==> src/rtl/gopf_root_unpack.sv <==
// gopf_root_unpack: captures the packed Goppa root list on eval_done and streams valid roots oldest-first.
// Optional strict-ascending order check enabled by defining GOPF_ROOT_ORDER_CHECK_EN.
module gopf_root_unpack #(
    parameter int M        = 16,
    parameter int NUM_SLOT = 9,
    parameter int CNT_W    = 4
) (
    input  logic                  clk,
    input  logic                  rst_b,
    input  logic                  eval_done,
    input  logic [0:M*NUM_SLOT-1] list_dat,
    input  logic [CNT_W-1:0]      err_cnt,
    input  logic                  clr,
    output logic                  root_valid,
    input  logic                  root_ready,
    output logic [M-1:0]          root_dat,
    output logic                  root_last,
    output logic                  busy,
    output logic                  list_done,
    output logic                  cnt_ovf,
    output logic                  overrun,
    output logic                  order_err
);

    localparam logic [1:0] IDLE  = 2'd0;
    localparam logic [1:0] DRAIN = 2'd1;
    localparam logic [1:0] DONE  = 2'd2;

    logic [1:0]       state;
    logic [M-1:0]     slot_q [NUM_SLOT];
    logic [CNT_W-1:0] n_q, k_q, n_in, idx;
    logic             capture, accept, too_many;

    always_comb begin
        too_many   = err_cnt > CNT_W'(NUM_SLOT);
        n_in       = too_many ? CNT_W'(NUM_SLOT) : err_cnt;
        capture    = (state == IDLE) && eval_done;
        root_valid = state == DRAIN;
        accept     = root_valid && root_ready;
        // slot 0 is the newest root, so the drain walks from slot n-1 down to slot 0
        idx        = n_q - k_q - CNT_W'(1);
        root_dat   = root_valid ? slot_q[idx] : '0;
        root_last  = root_valid && (k_q == n_q - CNT_W'(1));
        list_done  = state == DONE;
        busy       = state != IDLE;
    end

    always_ff @(posedge clk or negedge rst_b) begin
        if (!rst_b) begin
            for (int s = 0; s < NUM_SLOT; s++) slot_q[s] <= '0;
        end else if (clr) begin
            for (int s = 0; s < NUM_SLOT; s++) slot_q[s] <= '0;
        end else if (capture) begin
            for (int s = 0; s < NUM_SLOT; s++) slot_q[s] <= list_dat[s*M +: M];
        end
    end

    always_ff @(posedge clk or negedge rst_b) begin
        if (!rst_b) begin
            state   <= IDLE;
            n_q     <= '0;
            k_q     <= '0;
            cnt_ovf <= 1'b0;
            overrun <= 1'b0;
        end else if (clr) begin
            state   <= IDLE;
            n_q     <= '0;
            k_q     <= '0;
            cnt_ovf <= 1'b0;
            overrun <= 1'b0;
        end else begin
            // DONE counts as busy, so a list arriving on the DONE->IDLE edge is dropped too
            if (eval_done && busy)
                overrun <= 1'b1;
            case (state)
                IDLE: if (eval_done) begin
                    n_q     <= n_in;
                    k_q     <= '0;
                    cnt_ovf <= cnt_ovf | too_many;
                    state   <= (n_in == '0) ? DONE : DRAIN;
                end
                DRAIN: if (accept) begin
                    k_q <= k_q + CNT_W'(1);
                    if (root_last)
                        state <= DONE;
                end
                default: state <= IDLE;
            endcase
        end
    end

`ifdef GOPF_ROOT_ORDER_CHECK_EN
    logic [M-1:0] prev_q;

    always_ff @(posedge clk or negedge rst_b) begin
        if (!rst_b) begin
            prev_q    <= '0;
            order_err <= 1'b0;
        end else if (clr) begin
            prev_q    <= '0;
            order_err <= 1'b0;
        end else if (capture) begin
            prev_q <= '0;
        end else if (accept) begin
            if (k_q != '0 && root_dat <= prev_q)
                order_err <= 1'b1;
            prev_q <= root_dat;
        end
    end
`else
    assign order_err = 1'b0;
`endif

endmodule

==> config.mk <==
export PLATFORM = ihp-sg13g2
export DESIGN_NAME = gopf_root_unpack
export DESIGN_NICKNAME = d
export VERILOG_FILES = /design/src/rtl/gopf_root_unpack.sv
export SDC_FILE = /design/constraint.sdc
export NUM_CORES = 1
export LEC_CHECK = 0
export ABC_AREA = 1
export BUFFER_PORTS_ARGS = -buffer_cell sg13g2_buf_2
export CAP_MARGIN = 15
export CORE_ASPECT_RATIO = 1.5
export CORE_MARGIN = 17
export CORE_UTILIZATION = 40
export CTS_CLUSTER_DIAMETER = 40
export DETAILED_ROUTE_END_ITERATION = 10
export SLEW_MARGIN = 20
export SYNTH_ARGS = -nofsm -noshare
export SYNTH_HDL_FRONTEND = slang
export SYNTH_SLANG_ARGS = --single-unit
==> constraint.sdc <==
create_clock -name clk -period 1.2 [get_ports clk]
set_input_delay 0.12 -clock clk [delete_from_list [all_inputs] [get_ports clk]]
set_output_delay 0.12 -clock clk [all_outputs]
set_load 0.005 [all_outputs]
==> flow_metrics.py, run 1 <==
metrics = {
    "status": {
        "outcome": "finished with violations",
        "violations": "fanout limit, setup timing",
    },
    "timing": {
        "hold_slack_ns": 0.0633,
        "hold_viol_final": 0,
        "post-route-min-period_ns": 1.71,
        "rsz0062_at_grt": "true",
        "fmaxAchievable_mhz": 586,
        "fin_crit_sh": 1.42,
        "slew_headroom": 0.904,
        "tns_ns": -7.97,
        "skew_ns": 0.00348,
        "setup_slack_ns": -0.506,
        "drv_slew": 0,
        "worstMarginPinSlew_ns": 0.242,
        "setup_viol": 18,
        "fanout_violations": 1,
    },
    "worst_hold_path": {
        "hold_path.class": "primary input to flip-flop",
    },
    "route": {
        "postRouteAntennaNets": 0,
        "drt_iter0_markers": 546,
        "avgViaCountPerCell": 5.42,
        "first_pass_iters": 4,
        "wl_per_cell_um": 25.3,
        "routed_wl_um": 40700,
        "vias": 8712,
        "wl_metal3_um": 15700,
        "wl_metal2_um": 23300,
        "dr_wl_metal4_um": 1710,
        "drc": 0,
    },
    "yosys": {
        "synth_area_um2": 15300,
        "syn-num-nets": 1260,
        "synth.avg_cell_area_um2": 13.8,
        "synth_cells": 1107,
        "yosys.area_share.simple": 0.261,
        "yosysUniqueCellTypes": 27,
        "synth_comb_area_leader": "simple AND/OR/NAND/NOR gates",
        "yosys-mux-area-fraction": 0,
        "synthXorXnorAreaFrac": 0.00666,
        "ys_seq_area_frac": 0.501,
        "synth.top_cells.by_area": "dfrbpq_1, nand2_1, o21ai_1, inv_1, nand3_1",
        "ys_warn_count": 1,
        "synth-seq-cells": 156,
        "yosys.area.top_type": "dfrbpq_1",
        "synth_compound_area_frac": 0.118,
        "synth_top_area_frac": 0.501,
    },
    "die": {
        "fp.dieH_um": 273,
        "num_io_pins": 176,
        "die_w_um": 193,
        "coreArea_um2": 37200,
        "tap_cells": 0,
        "start_util": 0.410,
        "die_area_um2": 52900,
        "rows": 62,
    },
    "clock_tree": {
        "numCtsBuffers": 49,
        "cts_tree": "built",
        "clockBufferDepth": 3,
        "htree_num_levels": 5,
        "root_buffer": "buf_8",
        "clock-sinks": 156,
        "clock_latency_ns": 0.37,
        "path_clk_slew_ns": 0.03,
    },
    "placement": {
        "dp_hpwl_um": 30900,
        "port_buffers": 174,
        "globalplace.congestion": 0.528,
        "place_ws_ns": -0.236,
    },
    "global_route": {
        "grt_use_total": 0.103,
        "grt_max_degree": 17,
        "busiest_layer": "Metal2",
        "grt_pass1_wl_um": 61500,
        "antenna_found_initial": 0,
        "grt_pass1_vias": 8940,
        "grt_overflow": 0,
        "metal4_usage": 0.00556,
        "grtUsagemetal3": 0.143,
        "grtUsagemetal2": 0.279,
    },
    "final_layout": {
        "syn2layout_area_growth_pct": 48.8,
        "utilization": 0.610,
        "drive_gt1_frac": 0.251,
        "layout.nets": 1759,
        "antenna_cells": 0,
    },
    "pwr": {
        "power_mw": 23.0,
        "p_leak_nw": 1110,
        "power.density_nw_per_um2": 1010,
        "ir_drop_mv": 29.7,
    },
    "flow_run": {
        "drv_cap": 0,
    },
    "worst_setup_path": {
        "r2r_slack_ns": -0.01,
        "critPathRequiredTime_ns": 1.08,
        "worstSetupPathType": "flip-flop to output port",
        "crit_path_end_kind": "output port",
        "start_kind": "flip-flop",
        "cp_max_fo": 7,
        "crit_arrival_ns": 1.59,
    },
}
-- flip-flops by register name (all words and copies together), names as in the netlist --
register,cells
slot_q,144
k_q,4
n_q,4
state,2
cnt_ovf,1
overrun,1
-- synth_stat cells --
cell type	instances
xnor2_1	5
buf_1	17
nand3_1	80
inv_1	161
tielo	1
nor4_1	1
buf_16	1
buf_4	4
nand2_1	351
a21oi_2	2
and2_1	1
nor2_2	15
nand2_2	19
nor2b_1	4
inv_4	3
inv_2	2
inv_16	1
o21ai_1	187
nor3_1	3
buf_2	42
buf_8	7
a21oi_1	8
xor2_1	2
nand4_1	1
dfrbpq_1	156
nand2b_1	2
nor2_1	31
-- stage by stage --
stage          instance area (µm²)  instances
2_1_floorplan                15300       1107
3_3_place_gp                 18100       1388
3_5_place_dp                 18100       1389
4_1_cts                      22400       1604
5_1_grt                      22700       1608
6_report                     22700       1608
-- layer usage --
metal,share of wire,up-vias
Metal1,-,4579
Metal2,0.57,3917
Metal3,0.39,216
Metal4,0.042,0
Metal5,0,-
-- cells by family (layout without fill, tap and decap cells) --
family | count (synthesis) | after routing
XOR/XNOR | 7 | 7
flip-flops | 156 | 156
other | 1 | 1
AO/OA/AOI/OAI | 197 | 197
buffers and inverters | 238 | 739
AND/OR/NAND/NOR | 508 | 508
-- power breakdown --
part	switching, mW	internal (mW)
Sequential	0.231	8.28
Combinational	4.62	4.11
Clock	1.80	3.96
Total	6.66	16.3
-- what timing repair did --
action / in CTS / in global routing
hold endpoints to repair: 150 / 0
pin swaps: 39 / 33
hold buffers: 150 / 0
gates resized for setup: 43 / 33
setup buffers: 12 / 5
setup endpoints to repair: 20 / 83
-- final cells by class --
| cell class | instances | area (µm²) |
|---|---|---|
| clock inverter | 4 | 21.8 |
| timing repair buffer | 519 | 6550 |
| inverter | 167 | 958 |
| clock buffer | 49 | 1500 |
| fill | 1942 | 14500 |
| tie | 1 | 7.26 |
| sequential | 156 | 7650 |
| multi-input combinational | 712 | 6010 |
-- worst max-delay path, stage by stage (launching register included) --
cell      delay, ns
dfrbpq_2       0.19
inv_2          0.04
nand2_2        0.04
nand2_2        0.08
buf_8          0.11
buf_16         0.08
buf_16         0.07
buf_16         0.07
o21ai_1        0.15
nand2_1        0.09
nand3_1        0.05
nand2_1        0.06
nor2_2         0.06
nor2_2         0.04
buf_2          0.08
-- worst paths after layout --
| path | start | end | cells after the start |
|---|---|---|---|
| setup reg to reg | k_q[0] | state[0] | 12 |
| max in group asynchronous | rst_b | slot_q[23] | 4 |
| hold reg to reg | cnt_ovf | cnt_ovf | 2 |
| setup / recovery | k_q[0] | root_dat[10] | 14 |
| min in group asynchronous | rst_b | slot_q[121] | 2 |
| hold / removal | root_ready | k_q[3] | 5 |
-- cells in the final DEF, fill, tap and decap left out, types with 12 or more instances in the layout --
| master | n |
|---|---|
| buf_1 | 95 |
| buf_16 | 23 |
| buf_2 | 213 |
| buf_4 | 12 |
| buf_8 | 75 |
| dfrbpq_1 | 152 |
| dlygate4sd3_1 | 150 |
| inv_1 | 165 |
| nand2_1 | 341 |
| nand2_2 | 29 |
| nand3_1 | 80 |
| nor2_2 | 36 |
| o21ai_1 | 187 |
Note: power is estimated with default switching activity, not from simulation.
==> run 2: changes to the inputs <==
PLACE_DENSITY_LB_ADDON = 0.2   (was unset)
==> flow_metrics.py, run 2 (synthesis results as in run 1) <==
metrics = {
    "final_layout": {
        "mostFrequentLayoutCell": "nand2_1",
        "antenna_cells": 0,
        "finalNonFillerCells": 1611,
        "final_cell_mix": "nand2_1, buf_2, o21ai_1",
        "multiInputGateArea_um2": 6070,
        "reg_top3": "slot_q x144, k_q x4, n_q x4",
        "n_fill_cell": 1940,
        "design_area_um2": 22400,
        "syn2layout_area_growth_pct": 47.1,
        "final-seq-area_um2": 7650,
        "largest_reg_flops": 144,
        "layout.nets": 1761,
        "regMostFlops": "slot_q",
        "drive_gt1_frac": 0.256,
    },
    "global_route": {
        "antenna_found_initial": 0,
        "grt_pass1_vias": 8721,
        "grt_use_total": 0.101,
        "grt_overflow": 0,
        "grt_pass1_wl_um": 60200,
        "grt_max_degree": 17,
    },
    "pwr": {
        "seqPwrFrac": 0.379,
        "power_switching_mw": 6.64,
        "comb_power_share": 0.363,
        "power_switching_share": 0.295,
        "p_leak_nw": 1120,
        "p_clk_frac": 0.259,
        "power_mw": 22.5,
        "ir_drop_mv": 95.7,
        "power.density_nw_per_um2": 1000,
        "intPower_mw": 15.8,
    },
    "route": {
        "vias": 8572,
        "postRouteAntennaNets": 0,
        "dr_wl_metal4_um": 1430,
        "routed_wl_um": 40200,
        "wl_per_cell_um": 25.0,
        "wl_metal2_um": 23000,
        "avgViaCountPerCell": 5.32,
        "drc": 0,
        "first_pass_iters": 4,
        "drt_iter0_markers": 504,
        "wl_metal3_um": 15800,
    },
    "placement": {
        "port_buffers": 174,
        "dp_cells": 1394,
        "place_ws_ns": -0.216,
        "dp_hpwl_um": 30700,
        "globalplace.congestion": 0.520,
        "postPlaceCellArea_um2": 18000,
    },
    "status": {
        "violations": "fanout limit, setup timing",
        "outcome": "finished with violations",
    },
    "clock_tree": {
        "cts_tree": "built",
        "path_clk_slew_ns": 0.03,
        "numCtsBuffers": 49,
        "clockBufferDepth": 3,
        "root_buffer": "buf_8",
        "clock_latency_ns": 0.37,
        "clock-sinks": 156,
        "htree_num_levels": 5,
    },
    "timing": {
        "slew_headroom": 0.891,
        "worstMarginPinSlew_ns": 0.274,
        "post-route-min-period_ns": 1.70,
        "fin_crit_sh": 1.42,
        "fanout_violations": 1,
        "drv_slew": 0,
        "rsz0062_at_grt": "true",
        "hold_viol_final": 0,
        "fmaxAchievable_mhz": 589,
        "skew_ns": 0.00857,
        "setup_slack_ns": -0.499,
        "setup_viol": 19,
    },
    "die": {
        "tap_cells": 0,
        "start_util": 0.410,
        "rows": 62,
        "num_io_pins": 176,
        "die_area_um2": 52900,
        "fp.dieH_um": 273,
        "coreArea_um2": 37200,
        "die_w_um": 193,
    },
    "worst_setup_path": {
        "cp_slowest_cell": "dfrbpq_2",
        "crit_path_end_kind": "output port",
        "cp_max_fo": 8,
        "start_kind": "flip-flop",
        "critical-path-max-stage-delay_ns": 0.20,
        "worstSetupPathType": "flip-flop to output port",
        "worstPathCellList": "buf_1 -> nor2_2 -> a21oi_2 -> xnor2_1 -> buf_8 -> buf_1 -> nand3_1 -> nand2_2 -> nand2_2 -> nor2_2 -> buf_2",
        "crit_arrival_ns": 1.58,
        "critPathRequiredTime_ns": 1.08,
    },
    "flow_run": {
        "drv_cap": 0,
    },
    "worst_hold_path": {
        "hold_path.class": "primary input to flip-flop",
    },
}
## run 2: changes by cell type in the layout (fill, tap and decap cells not counted), moves of 2 or more
cell	change
buf_1	+8
buf_2	+2
nor2_2	-9
buf_16	-5
a21oi_1	-2
nor2_1	+9
nand2_1	-21
a21oi_2	+2
nand2_2	+21
buf_4	+13
buf_8	-16
## run 2: worst max-delay path: cells and delay by family (launching register included)
kind / cells / cell delay [ns]
buf+inv: 4 / 0.40
simple gates: 5 / 0.39
xor+xnor: 1 / 0.13
compound gates: 1 / 0.12
flops: 1 / 0.20
## run 2: metal layers
layer / vias up / part of all wire / track usage
Metal3: 197 / 0.39 / 0.143
Metal2: 3800 / 0.57 / 0.274
Metal4: 0 / 0.035 / 0.00291
Metal5: - / 0 / 0
Metal1: 4575 / - / -
## run 2: power by group through the flow
stage	clock [mW]	combinational, mW	sequential, mW
6_report	5.82	8.16	8.51
4_1_cts	5.84	7.88	8.51
5_1_grt	6.10	8.97	8.57
2_1_floorplan	0	4.32	8.50
3_3_place_gp	0	7.07	8.54
3_5_place_dp	0	7.11	8.56
## run 2: metrics by stage
step	hold WS [ns]	util	TNS (ns)
floorplan	0.173	-	0
global placement	0.275	0.483	-3.37
detailed placement	0.273	0.483	-3.46
CTS	0.0522	0.597	-8.40
global route	0.147	0.603	-10.34
finish	0.148	0.603	-8.04
## run 2: what timing repair did
action	in CTS	in global routing
hold buffers	151	0
setup endpoints to repair	22	57
endpoints found under the hold margin	151	0
setup buffers	7	5
pin swaps	16	29
gates resized for setup	46	39
## run 2: area by class of cell
cell class | instances | share of cell area
sequential | 156 | 0.341
timing repair buffer | 521 | 0.277
multi-input combinational | 712 | 0.270
clock buffer | 50 | 0.0673
inverter | 167 | 0.0427
clock inverter | 4 | 0.000970
tie | 1 | 0.000323
## run 2: worst paths after layout
check / from / slack, ns / depth (start not counted) / endpoint
min in group asynchronous: rst_b / 0.38 / 2 / slot_q[110]
worst min register to register: cnt_ovf / 0.29 / 2 / cnt_ovf
worst max register to register: n_q[1] / -0.03 / 10 / state[0]
worst min-delay path: root_ready / 0.15 / 6 / k_q[3]
max in group asynchronous: rst_b / 0.37 / 4 / slot_q[7]
worst max-delay path: k_q[0] / -0.50 / 11 / root_dat[2]
==> run 3: changes to the inputs <==
==> constraint.sdc (replaced) <==
create_clock -name clk -period 1.2 [get_ports clk]
set_input_delay 0.12 -clock clk [delete_from_list [all_inputs] [get_ports clk]]
set_output_delay 0.12 -clock clk [all_outputs]
set_load 0.05 [all_outputs]
==> flow_metrics.py, run 3 (synthesis results as in run 1) <==
metrics = {
    "final_layout": {
        "regMostFlops": "slot_q",
        "reg_top3": "slot_q x144, k_q x4, n_q x4",
        "utilization": 0.614,
        "finalNonFillerCells": 1618,
        "antenna_cells": 0,
        "syn2layout_area_growth_pct": 49.9,
        "mostFrequentLayoutCell": "nand2_1",
        "largest_reg_flops": 144,
        "drive_gt1_frac": 0.261,
        "final_cell_mix": "nand2_1, buf_2, o21ai_1",
        "n_fill_cell": 1966,
        "layout.nets": 1768,
    },
    "pwr": {
        "ir_drop_mv": 69.6,
        "power.density_nw_per_um2": 1020,
        "power_mw": 23.3,
        "p_leak_nw": 1100,
    },
    "timing": {
        "hold_viol_final": 0,
        "setup_slack_ns": -0.635,
        "slew_headroom": 0.905,
        "rsz0062_at_grt": "true",
        "fmaxAchievable_mhz": 545,
        "fin_crit_sh": 1.53,
        "setup_viol": 19,
        "fanout_violations": 1,
        "worstMarginPinSlew_ns": 0.238,
        "skew_ns": 0.0125,
        "drv_slew": 0,
        "post-route-min-period_ns": 1.83,
    },
    "die": {
        "tap_cells": 0,
        "die_w_um": 193,
        "start_util": 0.410,
        "rows": 62,
        "num_io_pins": 176,
        "fp.dieH_um": 273,
        "die_area_um2": 52900,
        "coreArea_um2": 37200,
    },
    "clock_tree": {
        "clockBufferDepth": 3,
        "cts_tree": "built",
        "path_clk_slew_ns": 0.03,
        "clock-sinks": 156,
        "numCtsBuffers": 49,
        "root_buffer": "buf_8",
        "htree_num_levels": 5,
        "clock_latency_ns": 0.38,
    },
    "route": {
        "postRouteAntennaNets": 0,
        "drt_iter0_markers": 516,
        "vias": 8632,
        "avgViaCountPerCell": 5.33,
        "drc": 0,
        "wl_per_cell_um": 25.3,
        "first_pass_iters": 4,
        "routed_wl_um": 40900,
    },
    "worst_setup_path": {
        "r2r_slack_ns": -0.23,
        "worstPathCellList": "buf_8 -> buf_8 -> nor2_2 -> buf_1 -> nand2_2 -> nand2_2 -> inv_4 -> nor2_2 -> buf_8 -> nand3_1 -> nand2_1 -> nand2_1 -> nor2_2 -> buf_8",
        "crit_arrival_ns": 1.71,
        "crit_path_end_kind": "output port",
        "r2r-start": "k_q[0]",
        "cp_slowest_cell": "dfrbpq_2",
        "cp-startpoint": "k_q[0]",
        "start_kind": "flip-flop",
        "worstSetupPathType": "flip-flop to output port",
        "crit_top_cell": "buf_8",
        "cp_max_fo": 7,
        "critPathRequiredTime_ns": 1.08,
        "cp_top_family": "simple AND/OR/NAND/NOR gates",
        "crit_buf_inv": 6,
        "critical-path-max-stage-delay_ns": 0.20,
    },
    "global_route": {
        "grt_use_total": 0.104,
        "antenna_found_initial": 0,
        "grt_pass1_wl_um": 61900,
        "grt_overflow": 0,
        "grt_max_degree": 17,
        "grt_pass1_vias": 9049,
    },
    "flow_run": {
        "drv_cap": 0,
    },
    "status": {
        "violations": "fanout limit, setup timing",
        "outcome": "finished with violations",
    },
    "placement": {
        "globalplace.congestion": 0.513,
        "port_buffers": 174,
        "dp_cells": 1392,
        "dp_hpwl_um": 31200,
    },
    "worst_hold_path": {
        "hold_path.class": "primary input to flip-flop",
        "min_from": "root_ready",
    },
}
-- run 3: final timing paths --
kind | to | depth (start not counted)
worst max-delay path | root_dat[0] | 14
worst min-delay path | k_q[2] | 6
worst max register to register | state[0] | 14
worst min register to register | overrun | 2
max in group asynchronous | slot_q[73] | 3
min in group asynchronous | slot_q[141] | 2
-- run 3: where the power goes --
part | internal [mW] | switching (mW)
clock network | 3.97 | 1.79
registers | 8.28 | 0.243
logic | 4.09 | 4.94
-- run 3: metal layers --
layer	vias up	global-route usage	wire length [µm]
Metal1	4584	-	-
Metal4	2	0.00232	1490
Metal3	167	0.145	15700
Metal5	-	0	1
Metal2	3879	0.282	23600
-- run 3: cell type report --
class                   instances  area (µm²)  share of cell area
flip-flops and latches        156        7650               0.335
multi-input cells             712        6040               0.264
repair buffers                528        6680               0.292
inverters                     167         958              0.0419
clock buffers                  50        1510              0.0661
clock inverters                 4        21.8            0.000952
tie cells                       1        7.26            0.000317
-- run 3: timing repair --
action | 4_1_cts | 5_1_grt
hold buffers | 150 | 0
setup endpoints to repair | 27 | 98
endpoints found under the hold margin | 150 | 0
pin swaps | 55 | 30
setup buffers | 28 | 11
resized for setup | 68 | 47
-- run 3: metrics by stage --
stage	TNS, ns	hold slack (ns)	cell area [µm²]	worst slack [ns]
after CTS	-10.62	0.0425	22700	-0.580
final	-10.48	0.116	22900	-0.635
after global placement	-4.31	0.273	18000	-0.294
after floorplan	-1.22	0.173	15300	-0.0934
after detailed placement	-4.81	0.275	18000	-0.323
after global routing	-12.99	0.118	22900	-0.757
-- run 3: worst min-delay path: stages --
cell,delay [ns]
buf_2,0.05
inv_1,0.03
a21oi_2,0.07
o21ai_1,0.08
a21oi_2,0.06
nor2b_1,0.04
